**src/rtl/fifo_unpack_pkg.sv**
```systemverilog
// Shared state encoding and constant helpers for the FIFO read-side unpacker.
package fifo_unpack_pkg;

  typedef enum logic {
    ST_EMPTY = 1'b0,
    ST_BUSY  = 1'b1
  } state_t;

  function automatic int clog2(input int v);
    int r;
    r = 0;
    while ((1 << r) < v) r++;
    return r;
  endfunction

  // Index width never collapses to zero bits, even when RATIO=1.
  function automatic int idx_w(input int ratio);
    return (clog2(ratio) < 1) ? 1 : clog2(ratio);
  endfunction

endpackage

```
**src/rtl/fifo_unpack.sv**
```systemverilog
// Pops wide FIFO words and streams them out as RATIO narrow valid/ready beats.
// Define FIFO_UNPACK_MSB_FIRST_EN to emit the most significant beat first.
module fifo_unpack
  import fifo_unpack_pkg::*;
#(
  parameter int IN_WIDTH  = 32,
  parameter int OUT_WIDTH = 8
) (
  input  logic                 clk,
  input  logic                 reset,
  input  logic [IN_WIDTH-1:0]  in_data,
  input  logic                 in_ne,
  output logic                 in_re,
  output logic [OUT_WIDTH-1:0] out_data,
  output logic                 out_valid,
  input  logic                 out_ready,
  output logic                 out_first,
  output logic                 out_last
);

  // IN_WIDTH must be an integer multiple of OUT_WIDTH.
  localparam int RATIO = IN_WIDTH / OUT_WIDTH;
  localparam int IDXW  = idx_w(RATIO);
  localparam logic [IDXW-1:0] IDX_LAST = IDXW'(RATIO - 1);

  logic [RATIO-1:0][OUT_WIDTH-1:0] hold, hold_nxt;
  logic [IDXW-1:0]                 idx, idx_nxt, sel;
  state_t                          state, state_nxt;
  logic                            take;

  assign out_valid = (state == ST_BUSY);
  assign out_first = out_valid && (idx == '0);
  assign out_last  = out_valid && (idx == IDX_LAST);

`ifdef FIFO_UNPACK_MSB_FIRST_EN
  assign sel = IDX_LAST - idx;
`else
  assign sel = idx;
`endif

  assign out_data = hold[sel];
  assign in_re    = take;

  // Popping on the last beat's acceptance keeps the stream bubble-free.
  always_comb begin
    take      = in_ne && ((state == ST_EMPTY) || (out_valid && out_ready && out_last));
    hold_nxt  = hold;
    idx_nxt   = idx;
    state_nxt = state;
    if (take) begin
      hold_nxt  = in_data;
      idx_nxt   = '0;
      state_nxt = ST_BUSY;
    end else if (state == ST_BUSY && out_ready) begin
      if (out_last) begin
        idx_nxt   = '0;
        state_nxt = ST_EMPTY;
      end else begin
        idx_nxt = idx + IDXW'(1);
      end
    end
  end

  always_ff @(posedge clk or posedge reset) begin
    if (reset) begin
      state <= ST_EMPTY;
      idx   <= '0;
      hold  <= '0;
    end else begin
      state <= state_nxt;
      idx   <= idx_nxt;
      hold  <= hold_nxt;
    end
  end

endmodule

```
**config.mk**
```make
export PLATFORM = ihp-sg13g2
export DESIGN_NAME = fifo_unpack
export DESIGN_NICKNAME = d
export VERILOG_FILES = /design/src/rtl/fifo_unpack_pkg.sv /design/src/rtl/fifo_unpack.sv
export SDC_FILE = /design/constraint.sdc
export NUM_CORES = 1
export LEC_CHECK = 0
export BUFFER_PORTS_ARGS = -buffer_cell sg13g2_buf_2
export CORE_ASPECT_RATIO = 1.2
export CORE_MARGIN = 22
export CORE_UTILIZATION = 35
export CTS_CLUSTER_SIZE = 4
export DETAILED_ROUTE_END_ITERATION = 12
export SLEW_MARGIN = 10
export SYNTH_ARGS = -nofsm -noshare
export SYNTH_HDL_FRONTEND = slang
export SYNTH_SLANG_ARGS = --single-unit
```
**constraint.sdc**
```tcl
create_clock -name clk -period 1.2 [get_ports clk]
set_input_delay 0.12 -clock clk [delete_from_list [all_inputs] [get_ports clk]]
set_output_delay 0.12 -clock clk [all_outputs]
set_load 0.005 [all_outputs]
```
==> impl_metrics.py, run 1 <==
metrics = {
    "global_route": {
        "grt_pass1_vias": 1184,
        "grt_max_degree": 9,
        "grt_overflow": 0,
        "antenna_found_initial": 0,
        "grt_pass1_wl_um": 8510,
        "track_usage_pct": 4.60,
    },
    "sta": {
        "fin_skew_ps": 3.39,
        "fin_crit_ps": 1120,
        "fmax_ghz": 0.895,
        "drv_slew": 0,
        "finalSetupViolations": 0,
        "setup_tns_ps": 0,
        "min_period_over_period_pct": 93.1,
        "hold_violations": 0,
        "tightest_slew_ps": 226,
        "rsz0062_at_grt": "true",
        "slew_headroom_pct": 91.0,
        "drv_fanout": 0,
    },
    "clocking": {
        "cts_made_buffers": 9,
        "clockBufferDepth": 2,
        "cts_hold_buf": 0,
        "insertion_delay_ps": 220,
        "cts_tree": "built",
        "htree_levels": 3,
        "clkSinkCount": 35,
        "clk_pin_slew_ps": 40,
        "cts_root_buf": "buf_4",
    },
    "pwr": {
        "peakVddDrop_mv": 8.37,
        "internal-power_mw": 3.44,
        "powerDensity_mw_per_mm2": 1220,
        "seq_power_share_pct": 58.8,
        "pwr-share-comb_pct": 28.2,
        "leakage_nw": 309,
        "power_frac_clock_pct": 13.0,
        "p_sw_uw": 861,
        "sw_frac_of_total_pct": 20.0,
        "total_power_mw": 4.30,
    },
    "setup_path": {
        "cp.required_ps": 1080,
        "slowest_stage": "dfrbpq_1",
        "cp-start-kind": "register",
        "crit_buf_inv": 3,
        "max_stage_delay_ps": 200,
        "critPathMaxFanout": 7,
        "cp_cell_sequence": "nand3_1 > a21oi_2 > buf_8 > buf_1 > buf_2",
        "worstSetupPathType": "reg2out",
        "critPathArrivalTime_ps": 1000,
        "crit_family": "buffers and inverters",
        "cp-end-kind": "output port",
    },
    "job": {
        "max_cap_viol_count": 0,
    },
    "logic_synthesis": {
        "synthTopCellsByCount": "dfrbpq_1, mux2_1, mux4_1",
        "syn_area_mm2": 0.00288,
        "ys_seq_area_share_pct": 59.6,
        "synth_nets": 136,
        "yosys_warnings": 1,
        "synth_flop_cell": "dfrbpq_1",
        "ys_ff_latch": 35,
        "syn_area_per_cell_um2": 28.8,
        "synth.top_cell.area_share_pct": 59.6,
        "yosysTopAreaCell": "dfrbpq_1",
        "synthesis.instances": 100,
        "yosysMostFrequentCell": "dfrbpq_1",
        "synth_area_leaders": "dfrbpq_1, mux2_1, mux4_1, buf_8, o21ai_1",
        "ys_types": 18,
    },
    "layout": {
        "antenna_cells": 0,
        "syn_to_final_growth_pct": 22.3,
        "drive_above_1_share_pct": 36.2,
        "fillers": 484,
        "regArea_mm2": 0.00171,
        "nets": 207,
        "multi_input_area_mm2": 0.00102,
    },
    "floorplan": {
        "fp.dieW_um": 127,
        "std_cell_rows": 26,
        "fp.coreArea_mm2": 0.00811,
        "io_pins": 48,
        "dieArea_mm2": 0.0182,
        "start_util_pct": 35.4,
        "dieHeight_um": 143,
        "taps": 0,
    },
    "route": {
        "drc": 0,
        "metal3RoutedLength_um": 2420,
        "drt_iter0_drc": 39,
        "antenna_left": 0,
        "wl_metal2_um": 2990,
        "drt_pass1_iterations": 4,
        "routed.top_layer": "Metal4",
        "wl_metal4_um": 84,
        "wirelength_um": 5500,
        "avgViaCountPerCell": 5.77,
        "drt-wirelength-per-cell_um": 31.6,
        "via_count": 1004,
    },
    "placed_design": {
        "dp_hpwl_um": 4410,
        "portBuffers": 47,
        "place.gp.congestion": 0.564,
    },
    "run_status": {
        "run_status": "finished clean",
    },
    "hold_path": {
        "hp-class": "in2reg",
    },
}
==> layout make-up <==
class,instances,share of cell area (%)
multi-input cells,54,29.0
clock inverters,5,0.774
clock buffers,9,3.71
flip-flops and latches,35,48.7
repair buffers,67,17.1
inverters,4,0.619
==> per-layer routing <==
metal	vias to the layer above	global-route usage, %
Metal1	551	-
Metal4	0	0
Metal5	-	0
Metal2	435	11.5
Metal3	18	7.42
==> cells in the final DEF, fill, tap and decap left out <==
master,count
a21o_1,1
a21oi_1,1
a21oi_2,1
and3_1,1
buf_1,14
buf_2,51
buf_4,10
buf_8,1
dfrbpq_1,35
inv_1,9
mux2_1,32
mux4_1,8
nand2_1,2
nand3_1,1
nand4_1,1
nor2_1,1
nor2b_1,1
nor3_1,1
o21ai_1,3
==> per-stage QoR <==
step                      cell area [um2]  util, %  hold slack, ps  setup slack [ps]  instances
after floorplan                      2880        -             217               220        100
after global placement               3330     41.0             296               155        157
after detailed placement             3330     41.0             305               124        157
after CTS                            3490     43.0            69.0              2.50        171
after global routing                 3520     43.4            64.2             -16.4        174
final                                3520     43.4            81.3              82.6        174
==> power groups by stage <==
stage,registers [mW],clock network (mW),logic [mW]
detailed placement,2.56,0,1.23
global route,2.58,0.624,1.34
global placement,2.53,0,1.19
floorplan,2.48,0,0.865
finish,2.53,0.557,1.21
CTS,2.54,0.579,1.24
==> cells by family after synthesis <==
kind of cell,synth area share (%)
and+or+nand+nor,2.52
AOI/OAI and AO/OA,2.21
muxes,30.8
DFF,59.6
buffers and inverters,4.86
==> flip-flops by register name, summed over array words and instances, names as in the netlist <==
signal and flops:
hold 32, idx 2, out_valid 1
==> what timing repair did <==
item | 4_1_cts | 5_1_grt
setup buffers | 0 | 3
pin swaps | 0 | 1
gates resized for setup | 2 | 2
endpoints found under the hold margin | 0 | 0
setup endpoints to repair | 8 | 6
==> path summary, 6_finish.rpt <==
path	slack, ps	end	cells after the start	start
max reg2reg	110	hold[2]$_DFFE_PP0P_	5	idx[0]$_DFFE_PP0P_
min	80	out_valid$_DFFE_PP0P_	2	in_ne
max	80	in_re	5	idx[0]$_DFFE_PP0P_
min in group asynchronous	260	hold[10]$_DFFE_PP0P_	2	reset
min reg2reg	320	hold[3]$_DFFE_PP0P_	1	hold[3]$_DFFE_PP0P_
max in group asynchronous	650	hold[29]$_DFFE_PP0P_	3	reset
Note: power is estimated with default switching activity, not from simulation.
==> inputs of run 2 (changes only) <==
--- a/config.mk
+++ b/config.mk
@@ -11,6 +11,7 @@
 export CORE_UTILIZATION = 35
 export CTS_CLUSTER_SIZE = 4
 export DETAILED_ROUTE_END_ITERATION = 12
+export RECOVER_POWER = 25
 export SLEW_MARGIN = 10
 export SYNTH_ARGS = -nofsm -noshare
 export SYNTH_HDL_FRONTEND = slang
==> constraint.sdc (replaced) <==
create_clock -name clk -period 1.02 [get_ports clk]
set_input_delay 0.102 -clock clk [delete_from_list [all_inputs] [get_ports clk]]
set_output_delay 0.102 -clock clk [all_outputs]
set_load 0.005 [all_outputs]
==> run 2 against run 1 <==
Clock skew hardly changed. Count of clock-buffer cells in the layout stayed put. Highest routed layer unchanged. Clock power grew 20%. Setup slack got worse by 82 ps. Utilization is 3.0 points higher. Die area stayed put. First-iteration DRC count up 10%. Non-clock buffer count rose by 9. Sequential power up 18%. Largest cell class unchanged. Power rose by 22%. Register-to-register slack worse by 80 ps.
==> impl_metrics.py, run 2 (synthesis results as in run 1) <==
metrics = {
    "placed_design": {
        "placed_cells": 159,
        "dp_hpwl_um": 4450,
        "portBuffers": 47,
        "place.gp.congestion": 0.561,
    },
    "job": {
        "max_cap_viol_count": 0,
    },
    "sta": {
        "hold_violations": 0,
        "slew_headroom_pct": 90.7,
        "finalSetupViolations": 0,
        "drv_fanout": 0,
        "fin_crit_ps": 1020,
        "timing.hold.ws_ps": 63.2,
        "min_period_over_period_pct": 99.9,
        "fin_skew_ps": 2.98,
        "drv_slew": 0,
        "rsz0062_at_grt": "true",
        "tightest_slew_ps": 232,
        "fmax_ghz": 0.981,
    },
    "global_route": {
        "grt_pass1_wl_um": 8520,
        "grt_overflow": 0,
        "grt_pass1_vias": 1189,
        "antenna_found_initial": 0,
        "grt_max_degree": 9,
        "track_usage_pct": 4.61,
    },
    "route": {
        "wirelength_um": 5740,
        "via_count": 1059,
        "drt_pass1_iterations": 4,
        "drc": 0,
        "drt_iter0_drc": 43,
        "avgViaCountPerCell": 5.79,
        "drt-wirelength-per-cell_um": 31.4,
        "antenna_left": 0,
    },
    "clocking": {
        "htree_levels": 3,
        "insertion_delay_ps": 230,
        "clk_pin_slew_ps": 40,
        "clkSinkCount": 35,
        "cts_hold_buf": 0,
        "cts_tree": "built",
        "clockBufferDepth": 2,
        "cts_made_buffers": 9,
        "cts_root_buf": "buf_4",
    },
    "floorplan": {
        "taps": 0,
        "fp.coreArea_mm2": 0.00811,
        "io_pins": 48,
        "dieArea_mm2": 0.0182,
        "std_cell_rows": 26,
        "dieHeight_um": 143,
        "start_util_pct": 35.4,
        "fp.dieW_um": 127,
    },
    "run_status": {
        "run_status": "finished clean",
    },
    "pwr": {
        "powerDensity_mw_per_mm2": 1400,
        "total_power_mw": 5.26,
        "leakage_nw": 300,
        "peakVddDrop_mv": 14.3,
    },
    "layout": {
        "drive_above_1_share_pct": 39.9,
        "layout_commonest_cell": "buf_2",
        "multi_input_area_mm2": 0.00102,
        "final_util_pct": 46.4,
        "final_cells": 183,
        "final_cell_mix": "buf_2, dfrbpq_1, mux2_1",
        "antenna_cells": 0,
        "syn_to_final_growth_pct": 30.8,
        "fillers": 472,
        "nets": 216,
        "regArea_mm2": 0.00172,
        "largest_register_ffs": 32,
        "top_register": "hold",
    },
    "setup_path": {
        "cp_common_cell": "buf_2",
        "cp-start-kind": "register",
        "slowest_stage": "mux4_1",
        "worstSetupPathType": "reg2out",
        "critPathMaxFanout": 8,
        "max_stage_delay_ps": 230,
        "cp_cell_sequence": "buf_2 > buf_8 > mux4_1 > buf_2",
        "cp.required_ps": 920,
        "critPathArrivalTime_ps": 920,
        "cp-end-kind": "output port",
    },
    "hold_path": {
        "hp-class": "in2reg",
    },
}
## run 2: metal layers
layer | vias up | track usage, % | wire length (um)
Metal1 | 566 | - | -
Metal2 | 476 | 12.1 | 3300
Metal3 | 17 | 7.07 | 2380
Metal4 | 0 | 0 | 60
Metal5 | - | 0 | 0
## run 2: worst paths after layout
check | cells after the start | slack [ps] | endpoint | start
max | 4 | 0.5 | out_data[1] | idx[0]$_DFFE_PP0P_
max in group asynchronous | 4 | 470 | hold[5]$_DFFE_PP0P_ | reset
min reg2reg | 1 | 320 | hold[15]$_DFFE_PP0P_ | hold[15]$_DFFE_PP0P_
min | 2 | 60 | hold[30]$_DFFE_PP0P_ | in_data[30]
max reg2reg | 6 | 30 | hold[18]$_DFFE_PP0P_ | idx[0]$_DFFE_PP0P_
min in group asynchronous | 2 | 170 | hold[1]$_DFFE_PP0P_ | reset
## run 2: final cells by class
cell class	instances	share of cell area [%]
clock inverters	5	0.724
clock buffers	9	3.47
flip-flops and latches	35	45.7
multi-input cells	54	27.2
inverters	4	0.579
repair buffers	76	22.4
## run 2: per-stage QoR
step                      worst slack (ps)  TNS, ps  cell area (um2)
final                                0.530        0             3760
after global routing                 -55.0     -282             3760
after CTS                             2.94        0             3610
after detailed placement              51.7        0             3410
after global placement                63.2        0             3410
after floorplan                       40.3        0             2880
## run 2: critical path: cells and delay by family, from the launching register on
family | cells | cell delay, ps
buffers and inverters | 3 | 260
DFF | 1 | 200
muxes | 1 | 230
## run 2: timing repair
| action | in CTS | in global routing |
|---|---|---|
| gates resized for setup | 7 | 10 |
| setup endpoints to repair | 11 | 20 |
| pin swaps | 2 | 2 |
| setup buffers | 2 | 8 |
## run 2: power breakdown
group	internal, mW	total [mW]	switching, mW
sequential	2.76	2.98	0.219
combinational	1.09	1.61	0.515
clock	0.337	0.666	0.328
==> inputs of run 3 (changes only) <==
--- a/config.mk
+++ b/config.mk
@@ -12,6 +12,7 @@
 export CTS_CLUSTER_SIZE = 4
 export DETAILED_ROUTE_END_ITERATION = 12
 export RECOVER_POWER = 25
+export SETUP_SLACK_MARGIN = 0.5
 export SLEW_MARGIN = 10
 export SYNTH_ARGS = -nofsm -noshare
 export SYNTH_HDL_FRONTEND = slang
==> run 3 against run 2 <==
The flow now finishes with violations (setup timing). Routed wire length up 5.0%. Critical path type is now reg2reg. Utilization increased by 6.1 points. Power increased by 7.4%. Critical path depth is 6 higher. Worst hold slack lost 5.1 ps. Design area rose by 13%. Via count grew 4.2%. Sequential share of layout area shrank 5.2 points. Global-route usage grew 0.29 points. First-iteration DRC count decreased by 40%. Clock power down 2%. Combinational power grew 24%.
==> impl_metrics.py, run 3 (synthesis results as in run 1) <==
metrics = {
    "run_status": {
        "run_status": "complete, but fails checks",
        "violations": "setup timing",
    },
    "sta": {
        "rsz0062_at_grt": "true",
        "fin_skew_ps": 3.26,
        "fmax_ghz": 0.920,
        "drv_fanout": 0,
        "hold_violations": 0,
        "fin_crit_ps": 1090,
        "finalSetupViolations": 8,
        "tightest_slew_ps": 237,
        "min_period_over_period_pct": 107,
        "timing.final.ws_setup_ps": -67.2,
        "drv_slew": 0,
        "slew_headroom_pct": 90.5,
    },
    "global_route": {
        "grt_util_metal3_pct": 7.32,
        "antenna_found_initial": 0,
        "grt_overflow": 0,
        "grt_use_metal4_pct": 0,
        "track_usage_pct": 4.90,
        "top_usage_layer": "Metal2",
        "metal2_usage_pct": 13.1,
        "grt_pass1_wl_um": 9010,
        "grt_pass1_vias": 1226,
        "grt_max_degree": 9,
    },
    "placed_design": {
        "place.gp.congestion": 0.547,
        "placed_cells": 158,
        "dp_hpwl_um": 4450,
        "pre_cts_slack_ps": 52.6,
        "portBuffers": 47,
    },
    "route": {
        "via_count": 1103,
        "drt_iter0_drc": 26,
        "antenna_left": 0,
        "wirelength_um": 6030,
        "drc": 0,
        "avgViaCountPerCell": 5.63,
        "drt-wirelength-per-cell_um": 30.8,
        "drt_pass1_iterations": 4,
    },
    "pwr": {
        "peakVddDrop_mv": 7.98,
        "power_frac_clock_pct": 11.6,
        "pwr-share-comb_pct": 35.3,
        "p_sw_mw": 1.12,
        "leakage_nw": 286,
        "powerDensity_mw_per_mm2": 1330,
        "sw_frac_of_total_pct": 19.9,
        "seq_power_share_pct": 53.2,
        "internal-power_mw": 4.52,
    },
    "layout": {
        "top_register": "hold",
        "regArea_mm2": 0.00172,
        "fillers": 426,
        "layout_commonest_cell": "buf_2",
        "multi_input_area_mm2": 0.00104,
        "antenna_cells": 0,
        "final_cells": 196,
        "drive_above_1_share_pct": 44.9,
        "syn_to_final_growth_pct": 47.9,
        "final_cell_mix": "buf_2, mux2_1, dfrbpq_1",
        "largest_register_ffs": 32,
        "nets": 229,
    },
    "clocking": {
        "htree_levels": 3,
        "clkSinkCount": 35,
        "clockBufferDepth": 2,
        "cts_made_buffers": 9,
        "insertion_delay_ps": 220,
        "cts_tree": "built",
        "cts_root_buf": "buf_4",
        "clk_pin_slew_ps": 40,
    },
    "setup_path": {
        "crit_family": "buffers and inverters",
        "critPathMaxFanout": 3,
        "cp-start-kind": "register",
        "worstSetupPathType": "reg2reg",
        "cp.required_ps": 1130,
        "critPathArrivalTime_ps": 1200,
        "max_stage_delay_ps": 200,
        "slowest_stage": "dfrbpq_2",
        "crit_buf_inv": 8,
        "cp_cell_sequence": "nand3_1 > buf_1 > buf_1 > buf_1 > buf_1 > buf_1 > buf_1 > buf_1 > buf_1 > a21o_1",
        "cp-end-kind": "register",
        "cp_common_cell": "buf_1",
    },
    "job": {
        "max_cap_viol_count": 0,
    },
    "floorplan": {
        "dieHeight_um": 143,
        "dieArea_mm2": 0.0182,
        "taps": 0,
        "std_cell_rows": 26,
        "fp.coreArea_mm2": 0.00811,
        "start_util_pct": 35.4,
        "fp.dieW_um": 127,
        "io_pins": 48,
    },
    "hold_path": {
        "hp-class": "in2reg",
    },
}
[run 3: per-layer routing]
| metal | vias to the layer above | wire, um |
|---|---|---|
| Metal4 | 0 | 33 |
| Metal2 | 500 | 3460 |
| Metal1 | 597 | - |
| Metal3 | 6 | 2530 |
| Metal5 | - | 0 |
[run 3: what timing repair did]
item,CTS,global route
setup buffers,18,6
hold buffers,0,0
hold endpoints to repair,0,0
endpoints found under the setup margin,47,47
pin swaps,3,6
gates resized for setup,51,9
[run 3: layout make-up]
type	instances	area share (%)
flip-flops and latches	35	40.4
inverters	4	0.597
clock buffers	9	3.07
repair buffers	89	30.8
clock inverters	5	0.640
multi-input cells	54	24.5
[run 3: worst paths after layout]
| check | endpoint | start | cells after the start | slack [ps] |
|---|---|---|---|---|
| worst min register to register | hold[2]$_DFFE_PP0P_ | hold[2]$_DFFE_PP0P_ | 1 | 320 |
| min in group asynchronous | hold[30]$_DFFE_PP0P_ | reset | 2 | 170 |
| worst max-delay path | out_valid$_DFFE_PP0P_ | idx[0]$_DFFE_PP0P_ | 10 | -70 |
| worst max register to register | out_valid$_DFFE_PP0P_ | idx[0]$_DFFE_PP0P_ | 10 | -70 |
| worst min-delay path | out_valid$_DFFE_PP0P_ | in_ne | 2 | 60 |
| max in group asynchronous | hold[29]$_DFFE_PP0P_ | reset | 3 | 540 |
[run 3: power groups by stage]
stage	Combinational [mW]	Sequential, mW	Clock, mW
after detailed placement	1.43	3.02	0
after floorplan	1.02	2.92	0
final	1.99	3.00	0.653
after CTS	1.87	3.01	0.677
after global routing	2.13	3.06	0.722
after global placement	1.40	2.99	0
[run 3: per-stage QoR]
step,power [mW],instance area [um2],hold slack (ps),TNS (ps),utilization [%]
detailed placement,4.45,3360,287,0,41.4
floorplan,3.94,2880,199,0,-
global placement,4.39,3360,278,0,41.4
finish,5.65,4250,58.1,-189,52.4
CTS,5.56,4120,47.0,-1.14,50.8
global route,5.91,4250,39.4,-2490,52.4
